## config.mk

```make
export PLATFORM = ihp-sg13g2
export DESIGN_NAME = nco_voice_scheduler
export DESIGN_NICKNAME = d
export VERILOG_FILES = /design/src/rtl/nco_voice_scheduler.sv
export SDC_FILE = /design/constraint.sdc
export NUM_CORES = 1
export LEC_CHECK = 0
export BUFFER_PORTS_ARGS = -buffer_cell sg13g2_buf_2
export CORE_MARGIN = 22
export CORE_UTILIZATION = 45
export DETAILED_ROUTE_END_ITERATION = 12
export PLACE_DENSITY_LB_ADDON = 0.12
export RECOVER_POWER = 25
export SYNTH_ARGS = -nofsm -noshare
export SYNTH_HDL_FRONTEND = slang
export SYNTH_SLANG_ARGS = --single-unit
```

## constraint.sdc

```tcl
create_clock -name clk -period 7.55 [get_ports clk]
set_clock_uncertainty 0.1 [all_clocks]
set_input_delay 0.3775 -clock clk [delete_from_list [all_inputs] [get_ports clk]]
set_output_delay 0.3775 -clock clk [all_outputs]
set_load 0.03 [all_outputs]
```

## src/rtl/nco_voice_scheduler.sv

```systemverilog
// Shares one quarter-wave sine ROM between VOICES NCO voices. Each sample
// frame steps every voice through the ROM, then emits the mixed signed sample.
module nco_voice_scheduler #(
  parameter int BITSIZE = 24,
  parameter int PHASE   = 17,
  parameter int TABLE   = 12,
  parameter int VBITS   = 2
) (
  input  logic               clk,
  input  logic               rst,
  input  logic               sample_tick,
  input  logic               cfg_we,
  input  logic [VBITS-1:0]   cfg_voice,
  input  logic [PHASE-1:0]   cfg_step,
  input  logic [8:0]         cfg_gain,
  input  logic               cfg_en,
  output logic [TABLE-1:0]   rom_addr,
  input  logic [BITSIZE-1:0] rom_data,
  output logic [BITSIZE-1:0] sample,
  output logic               sample_valid,
  output logic               busy,
  output logic               overrun
);

  localparam int VOICES = 2**VBITS;
  localparam int ACCW   = BITSIZE + VBITS + 1;
  localparam int PRODW  = BITSIZE + 9;
  localparam logic [VBITS-1:0] LAST_VOICE = VBITS'(VOICES - 1);

  typedef enum logic [1:0] {IDLE, FETCH, MAC, DONE} state_t;

  state_t                  state_reg, state_next;
  logic [VBITS-1:0]        v_reg;
  logic [VBITS-1:0]        v_inc;
  logic signed [ACCW-1:0]  acc_reg;
  logic                    frame_start;

  logic [VOICES-1:0][PHASE-1:0] phase_all;
  logic [VOICES-1:0][PHASE-1:0] step_all;
  logic [VOICES-1:0][8:0]       gain_all;
  logic [VOICES-1:0]            en_all;

  logic [PRODW-1:0]        prod;
  logic signed [ACCW-1:0]  term_mag;
  logic signed [ACCW-1:0]  term;

  // Quadrant fold: bit PHASE-2 mirrors the index, bit PHASE-1 is the sign.
  function automatic logic [TABLE-1:0] idx_of(input logic [PHASE-1:0] p);
    logic [TABLE-1:0] f;
    f = p[PHASE-3 -: TABLE];
    return p[PHASE-2] ? ~f : f;
  endfunction

  assign frame_start = (state_reg == IDLE) && sample_tick;
  assign v_inc       = v_reg + VBITS'(1);

  generate
    for (genvar gi = 0; gi < VOICES; gi++) begin : g_voice
      logic [PHASE-1:0] phase_reg, step_sh_reg, step_act_reg;
      logic [8:0]       gain_sh_reg, gain_act_reg;
      logic             en_sh_reg, en_act_reg;

      always_ff @(posedge clk or posedge rst) begin
        if (rst) begin
          phase_reg    <= '0;
          step_sh_reg  <= '0;
          step_act_reg <= '0;
          gain_sh_reg  <= '0;
          gain_act_reg <= '0;
          en_sh_reg    <= 1'b0;
          en_act_reg   <= 1'b0;
        end else begin
          if (cfg_we && cfg_voice == VBITS'(gi)) begin
            step_sh_reg <= cfg_step;
            gain_sh_reg <= (cfg_gain > 9'd256) ? 9'd256 : cfg_gain;
            en_sh_reg   <= cfg_en;
          end
          // The active set reads the shadow before any same-cycle write lands.
          if (frame_start) begin
            step_act_reg <= step_sh_reg;
            gain_act_reg <= gain_sh_reg;
            en_act_reg   <= en_sh_reg;
          end
          if (state_reg == MAC && v_reg == VBITS'(gi)) begin
            phase_reg <= en_act_reg ? phase_reg + step_act_reg : '0;
          end
        end
      end

      assign phase_all[gi] = phase_reg;
      assign step_all[gi]  = step_act_reg;
      assign gain_all[gi]  = gain_act_reg;
      assign en_all[gi]    = en_act_reg;
    end
  endgenerate

  // Product is non-negative, so the >>8 is exact as an arithmetic shift.
  assign prod     = {9'd0, rom_data} * {{BITSIZE{1'b0}}, gain_all[v_reg]};
  assign term_mag = ACCW'(prod >> 8);

  always_comb begin
    term = '0;
    if (en_all[v_reg]) begin
      term = phase_all[v_reg][PHASE-1] ? -term_mag : term_mag;
    end
  end

  always_comb begin
    state_next = state_reg;
    busy       = (state_reg != IDLE);
    case (state_reg)
      IDLE:    if (sample_tick) state_next = FETCH;
      FETCH:   state_next = MAC;
      MAC:     state_next = (v_reg == LAST_VOICE) ? DONE : FETCH;
      DONE:    state_next = IDLE;
      default: state_next = IDLE;
    endcase
  end

  always_ff @(posedge clk or posedge rst) begin
    if (rst) begin
      state_reg <= IDLE;
    end else begin
      state_reg <= state_next;
    end
  end

  always_ff @(posedge clk or posedge rst) begin
    if (rst) begin
      v_reg        <= '0;
      acc_reg      <= '0;
      rom_addr     <= '0;
      sample       <= '0;
      sample_valid <= 1'b0;
      overrun      <= 1'b0;
    end else begin
      sample_valid <= 1'b0;
      if (sample_tick && state_reg != IDLE) begin
        overrun <= 1'b1;
      end
      case (state_reg)
        IDLE: begin
          if (sample_tick) begin
            v_reg    <= '0;
            acc_reg  <= '0;
            rom_addr <= idx_of(phase_all[0]);
          end
        end
        MAC: begin
          acc_reg <= acc_reg + term;
          if (v_reg != LAST_VOICE) begin
            v_reg    <= v_inc;
            rom_addr <= idx_of(phase_all[v_inc]);
          end
        end
        DONE: begin
          sample       <= BITSIZE'(acc_reg >>> VBITS);
          sample_valid <= 1'b1;
        end
        default: ;
      endcase
    end
  end

endmodule

```

==> metrics.txt, run 1 <==
GRT overflow=0; register area share after synthesis=33.2%; Setup Slack @ Placement=approximately 0.48 ns; Synth cell types=38; Synth warnings=1; DR vias/cell=6.77; setup total negative slack=0 ns; die footprint=147000 um^2; Worst-Skew Late Latency=0.29 ns; Syn Nets=~3700; final hold vios=0; Total GRT Usage=9.07%; commonest non-fill, non-tap cell in the layout=nand2_1; hpwl dp=85400 um; MaxCap Viol Count=0; Pre-Repair DR Iteration Count=5; placed insts=3550; WP depth=43; Tapcells=0; status=completed; R2R depth=43; Max stage delay on crit path=0.42 ns; pins over their fanout limit=0; CTS clk-pin slew, worst paths=0.02 ns; critical path startpoint category=register; Worst path top cell family by delay=compound AO/OA/AOI/OAI gates; maximum clock path buffer count=3; Post-CTS Resized=0; die span in y=384 um; HP Class=register to register; first-pass GRT wire length=163000 um; Post-CTS Setup Inserts=0; Crit path arrival time=7.10 ns; Rel. slew slack=around four fifths; most frequent cells in the layout=nand2_1, dfrbpq_1, o21ai_1, xnor2_1, buf_1; post-synthesis register bit count=352; Slew @ Worst Pin=around 0.49 ns; CP required=7.62 ns; row cnt=89; CTS tree=built; Hold Buf Count CTS=0; CP most frequent cell=o21ai_1; final setup margin=a little over 0.5 ns; largest fanout on the critical path=8; Mapped Area=between 50000 and 60000 um^2; RSZ-0062 raised after global routing=false; endpoints failing setup=0; antenna diode count=0; Iteration-0 DRC Markers=1489; # IOs=96; layout cell share with drive strength beyond 1=4.25%; vias=24500; CTS sink count=between 300 and 400; Tmin final=~7.0 ns; initial antenna violation count=1; nature of the critical path endpoint=register; CTS Root Cell=buf_16; final net count=3674; core area=114000 um^2; Synth Flop Type=dfrbpq_1; Fmax achieved=0.142 GHz; Setup CP Type=register to register; Final Non-Filler Cells=3621; Residual DRC=0; Initial Util=roughly 46%; fill count=6760; Mapped Cells=3617; Post-Route WL=105000 um; Inserted Clock Buffers=54; max-slew violation count=0; highest-delay cell along the critical path=mux4_1; P&R area growth vs syn=3.82%; DR WL/cell=between 20 and 30 um; Die Span X=384 um; DRT antenna net count=0; H-tree depth=3; largest net degree at the start of global routing=9; crit share post-route=slightly above 90%; vias in the first global route=23900; Avg Inst Size Synth=14.4 um^2; buffers added on ports=95; Routability Congestion=0.501; critical path buffer and inverter count=4; worst hold stages=2
-- tightest hold or removal path, cell delays in order (launching register included) --
cell and delay (ns):
dfrbpq_1 0.17, nand2_1 0.04, o21ai_1 0.04
-- per-layer routing --
metal   up-vias  GRT usage [%]  wire length, um
Metal1    12600              -                -
Metal2    11200           22.8            55600
Metal3      775           14.1            45300
Metal4        6          0.262             4580
Metal5        -         0.0161               64
-- final timing paths --
kind	start	slack (ns)	end
worst max-delay path	v_reg[0]$_DFFE_PP0P_	0.51	acc_reg[25]$_DFFE_PP0P_
worst min-delay path	sample[22]$_DFFE_PP0P_	0.18	sample[22]$_DFFE_PP0P_
worst max register to register	v_reg[0]$_DFFE_PP0P_	0.51	acc_reg[25]$_DFFE_PP0P_
worst min register to register	sample[22]$_DFFE_PP0P_	0.18	sample[22]$_DFFE_PP0P_
max in group asynchronous	rst	5.21	sample_valid$_DFF_PP0_
min in group asynchronous	rst	0.37	g_voice[3].gain_sh_reg[4]$_DFFE_PP0P_
-- kinds of logic after synthesis --
group | count (synthesis) | synth area share [%]
AND/OR/NAND/NOR | 1157 | 19.0
multiplexers | 267 | 10.2
flip-flops | 352 | 33.2
buffers and inverters | 503 | 7.33
AO/OA/AOI/OAI | 899 | 18.0
XOR/XNOR | 439 | 12.3
-- synthesized netlist by cell type (35+ instances only) --
master    number  share of area, %
nand4_1       35              0.73
nand2_1      407               5.7
nor3_1        80               1.4
a21oi_1      214               3.7
nand2b_1      50              0.87
nor2_1       212               3.0
dfrbpq_1     352                33
xnor2_1      311               8.7
a22oi_1      113               2.4
buf_2         50              0.87
mux2_1       244               8.5
o21ai_1      321               5.6
a21o_1       199               4.9
nor2b_1       41              0.72
buf_1        312               4.4
inv_1        116               1.2
a221oi_1      40               1.1
xor2_1       128               3.6
and2_1        81               1.4
or2_1         74               1.3
nand3_1       76               1.3
-- area by class of cell --
type	instances	area, um^2	area share (%)
multi-input cells	2762	30900	57.3
flip-flops and latches	352	17200	32.0
clock buffers	58	2630	4.88
repair buffers	331	2520	4.67
inverters	116	631	1.17
clock inverters	2	10.9	0.0202
-- through the flow --
step                      util [%]  hold slack (ns)  instance area (um^2)
after floorplan                  -            0.160                 52000
after global placement        44.9            0.173                 51300
after detailed placement      44.9            0.176                 51300
after CTS                     47.2            0.108                 53900
after global routing          47.2            0.121                 53900
final                         47.2            0.180                 53900
Power of run 1 is not shown: default switching activity piles up to over one toggle a cycle in this logic, so the estimate is an artifact.
==> inputs of run 2 (changes only) <==
- clock period: 7.55 -> 7.9 ns (I/O delays scaled with it)
==> metrics.txt, run 2 (synthesis results as in run 1) <==
status=completed; CTS Root Cell=buf_16; FF-to-FF Start=v_reg[1]$_DFFE_PP0P_; highest-delay cell along the critical path=a221oi_1; largest net degree at the start of global routing=9; R2R depth=41; die footprint=147000 um^2; Total GRT Usage=9.06%; Initial Util=a little under half; critical path buffer and inverter count=2; pins over their fanout limit=0; core area=between 100000 and 150000 um^2; CTS tree=built; Fmax achieved=0.137 GHz; Post-CTS Setup Inserts=0; Post-CTS Resized=0; Slew @ Worst Pin=0.524 ns; crit share post-route=92.3%; critical path startpoint category=register; Tmin final=7.29 ns; MaxCap Viol Count=0; H-tree depth=3; CTS clk-pin slew, worst paths=0.03 ns; Worst path top cell family by delay=compound AO/OA/AOI/OAI gates; # IOs=96; HP Class=register to register; commonest non-fill, non-tap cell in the layout=nand2_1; Max stage delay on crit path=about 0.40 ns; antenna diode count=0; CTS sink count=about 350; Tapcells=0; Metal3 WL=45400 um; maximum clock path buffer count=3; Rel. slew slack=79.1%; Critical Path End=acc_reg[25]$_DFFE_PP0P_; Crit path arrival time=7.36 ns; Worst-Skew Late Latency=0.29 ns; buffers added on ports=95; hpwl dp=85100 um; layout cell share with drive strength beyond 1=around 4.6%; first-pass GRT wire length=163000 um; endpoints failing setup=0; RSZ-0062 raised after global routing=false; worst reg-to-reg setup slack=0.61 ns; largest fanout on the critical path=8; die span in y=384 um; Routability Congestion=0.502; setup total negative slack=0 ns; final net count=between 3000 and 4000; final hold vios=0; Hold Buf Count CTS=0; Post-Route WL=105000 um; vias=24500; fill count=6744; row cnt=89; Residual DRC=0; critical path startpoint=v_reg[1]$_DFFE_PP0P_; CP required=approximately 8.0 ns; DR vias/cell=6.78; CP most frequent cell=o21ai_1; Die Span X=384 um; GRT overflow=0; vias in the first global route=around 24000; reg2reg end=acc_reg[25]$_DFFE_PP0P_; P&R area growth vs syn=3.60%; Iteration-0 DRC Markers=approximately 1400; nature of the critical path endpoint=register; wire length on Metal2=54900 um; Inserted Clock Buffers=53; DR WL Metal4=between 4000 and 5000 um; WP depth=41; DRT antenna net count=0; most frequent cells in the layout=nand2_1, dfrbpq_1, o21ai_1, xnor2_1, mux2_1; Setup CP Type=register to register; Pre-Repair DR Iteration Count=5; initial antenna violation count=1; max-slew violation count=0; DR WL/cell=29.0 um
run 2: final cells by class:
class / count / area, um^2 / share of cell area [%]
clock buffers: 57 / 2590 / 4.80
inverters: 116 / 631 / 1.17
multi-input cells: 2762 / 30900 / 57.4
flip-flops and latches: 352 / 17200 / 32.0
repair buffers: 319 / 2460 / 4.57
run 2: tightest hold or removal path: cells and delay by family (launching register included):
family           cells  cell delay, ns
AO/OA/AOI/OAI        1            0.04
AND/OR/NAND/NOR      1            0.03
flip-flops           1            0.17
run 2: per-stage QoR:
stage	cells	cell area (um^2)	worst slack [ns]	util (%)	hold WS, ns
finish	3606	53800	0.612	47.1	0.179
global route	3606	53800	0.000680	47.1	0.126
CTS	3606	53900	0.630	47.2	0.136
detailed placement	3549	51300	0.729	44.9	0.178
global placement	3549	51300	0.910	44.9	0.172
floorplan	3617	52000	1.27	-	0.160
run 2: worst min-delay path by stage:
stage / from / endpoint / depth (start not counted)
5_1_grt: sample_tick / overrun$_DFFE_PP0P_ / 2
4_1_cts: cfg_step[10] / g_voice[2].step_sh_reg[10]$_DFFE_PP0P_ / 2
3_3_place_gp: overrun$_DFFE_PP0P_ / overrun$_DFFE_PP0P_ / 1
6_report: sample[6]$_DFFE_PP0P_ / sample[6]$_DFFE_PP0P_ / 2
3_5_place_dp: sample[6]$_DFFE_PP0P_ / sample[6]$_DFFE_PP0P_ / 2
2_1_floorplan: acc_reg[10]$_DFFE_PP0P_ / acc_reg[10]$_DFFE_PP0P_ / 2
run 2: metal layers:
metal,part of all wire (%),GRT usage [%],vias up
Metal5,0.044,0,-
Metal4,4.0,0.288,9
Metal3,43,14.2,688
Metal2,53,22.6,11200
Metal1,-,-,12600
Power of run 2 is left out for the same reason.
==> inputs of run 3 (changes only) <==
- ABC_CLOCK_PERIOD_IN_PS: not set -> 7900
- RECOVER_POWER: 25 -> not set
==> metrics.txt, run 3 (synthesis results as in run 1) <==
status=completed; maximum clock path buffer count=3; placed insts=3549; hpwl dp=85100 um; Worst-Skew Late Latency=0.29 ns; Post-CTS Resized=0; Final Util=47.2%; GRT overflow=0; initial antenna violation count=1; Post-Route WL=105000 um; vias=24400; Routability Congestion=about 0.50; CTS sink count=352; RSZ-0062 raised after global routing=false; largest fanout on the critical path=8; Residual DRC=0; H-tree depth=3; Total GRT Usage=9.06%; Setup CP Type=register to register; Initial Util=45.5%; # IOs=96; max-slew violation count=0; Iteration-0 DRC Markers=about 1400; critical path startpoint category=register; Hold Slack=0.180 ns; CTS clk-pin slew, worst paths=about 0.03 ns; die span in y=roughly 380 um; final hold vios=0; Final Non-Filler Cells=3606; DR WL/cell=29.0 um; Post-CTS Setup Inserts=0; pins over their fanout limit=0; Fmax achieved=0.138 GHz; most frequent cells in the layout=nand2_1, dfrbpq_1, o21ai_1, xnor2_1, mux2_1; Die Span X=384 um; Tapcells=0; DR vias/cell=just under 7; Tmin final=7.26 ns; CP required=7.97 ns; MaxCap Viol Count=0; P&R area growth vs syn=3.65%; CTS tree=built; final net count=3661; DRT antenna net count=0; Rel. slew slack=77.4%; antenna diode count=0; layout cell share with drive strength beyond 1=5.07%; HP Class=register to register; Pre-Repair DR Iteration Count=5; fill count=between 6000 and 7000; Crit path arrival time=7.33 ns; setup total negative slack=0 ns; nature of the critical path endpoint=register; endpoints failing setup=0; first-pass GRT wire length=~160000 um; core area=114000 um^2; Max stage delay on crit path=0.31 ns; wire length on Metal2=approximately 55000 um; CP most frequent cell=o21ai_1; die footprint=147000 um^2; row cnt=89; Hold Buf Count CTS=0; DR WL Metal4=a little over 4000 um; Slew @ Worst Pin=0.567 ns; buffers added on ports=95; largest net degree at the start of global routing=9; highest-delay cell along the critical path=nand4_1; vias in the first global route=24000; crit share post-route=91.9%; commonest non-fill, non-tap cell in the layout=nand2_1; Metal3 WL=45400 um; Inserted Clock Buffers=53; CTS Root Cell=buf_16
[run 3: cell types whose count changed in the layout (fill, tap and decap cells not counted)]
cell,previous run,this run
buf_2,79,95
buf_1,240,224
[run 3: per-layer routing]
metal   part of all wire [%]  track usage (%)  vias to the layer above
Metal3                    43             14.2                      691
Metal2                    53             22.6                    11200
Metal4                   4.0            0.288                       11
Metal1                     -                -                    12600
Metal5                 0.052                0                        -
[run 3: path summary, 6_finish.rpt]
check,from,to,slack [ns],depth (start not counted)
worst max-delay path,v_reg[1]$_DFFE_PP0P_,acc_reg[25]$_DFFE_PP0P_,0.64,42
worst min register to register,sample[6]$_DFFE_PP0P_,sample[6]$_DFFE_PP0P_,0.18,2
worst max register to register,v_reg[1]$_DFFE_PP0P_,acc_reg[25]$_DFFE_PP0P_,0.64,42
max in group asynchronous,rst,acc_reg[5]$_DFFE_PP0P_,5.59,10
min in group asynchronous,rst,g_voice[3].gain_sh_reg[4]$_DFFE_PP0P_,0.34,2
worst min-delay path,sample[6]$_DFFE_PP0P_,sample[6]$_DFFE_PP0P_,0.18,2
[run 3: layout make-up]
| class | instances | area (um^2) | area share, % |
|---|---|---|---|
| sequential | 352 | 17200 | 32.0 |
| clock buffer | 57 | 2590 | 4.80 |
| inverter | 116 | 631 | 1.17 |
| multi-input combinational | 2762 | 30900 | 57.4 |
| timing repair buffer | 319 | 2490 | 4.62 |
[run 3: metrics by stage]
stage,worst slack [ns],cell area [um^2]
2_1_floorplan,1.27,52000
3_3_place_gp,0.910,51300
3_5_place_dp,0.729,51300
4_1_cts,0.630,53900
5_1_grt,0.000680,53900
6_report,0.639,53900
[run 3: critical path: cells and delay by family, from the launching register on]
family                    cells  cell delay [ns]
muxes                         2             0.49
xor gates and xnor gates      7             1.35
DFF                           1             0.27
AOI/OAI and AO/OA            19             2.89
buffers and inverters         3             0.62
and+or+nand+nor              11             1.42
Power of run 3 is left out for the same reason.
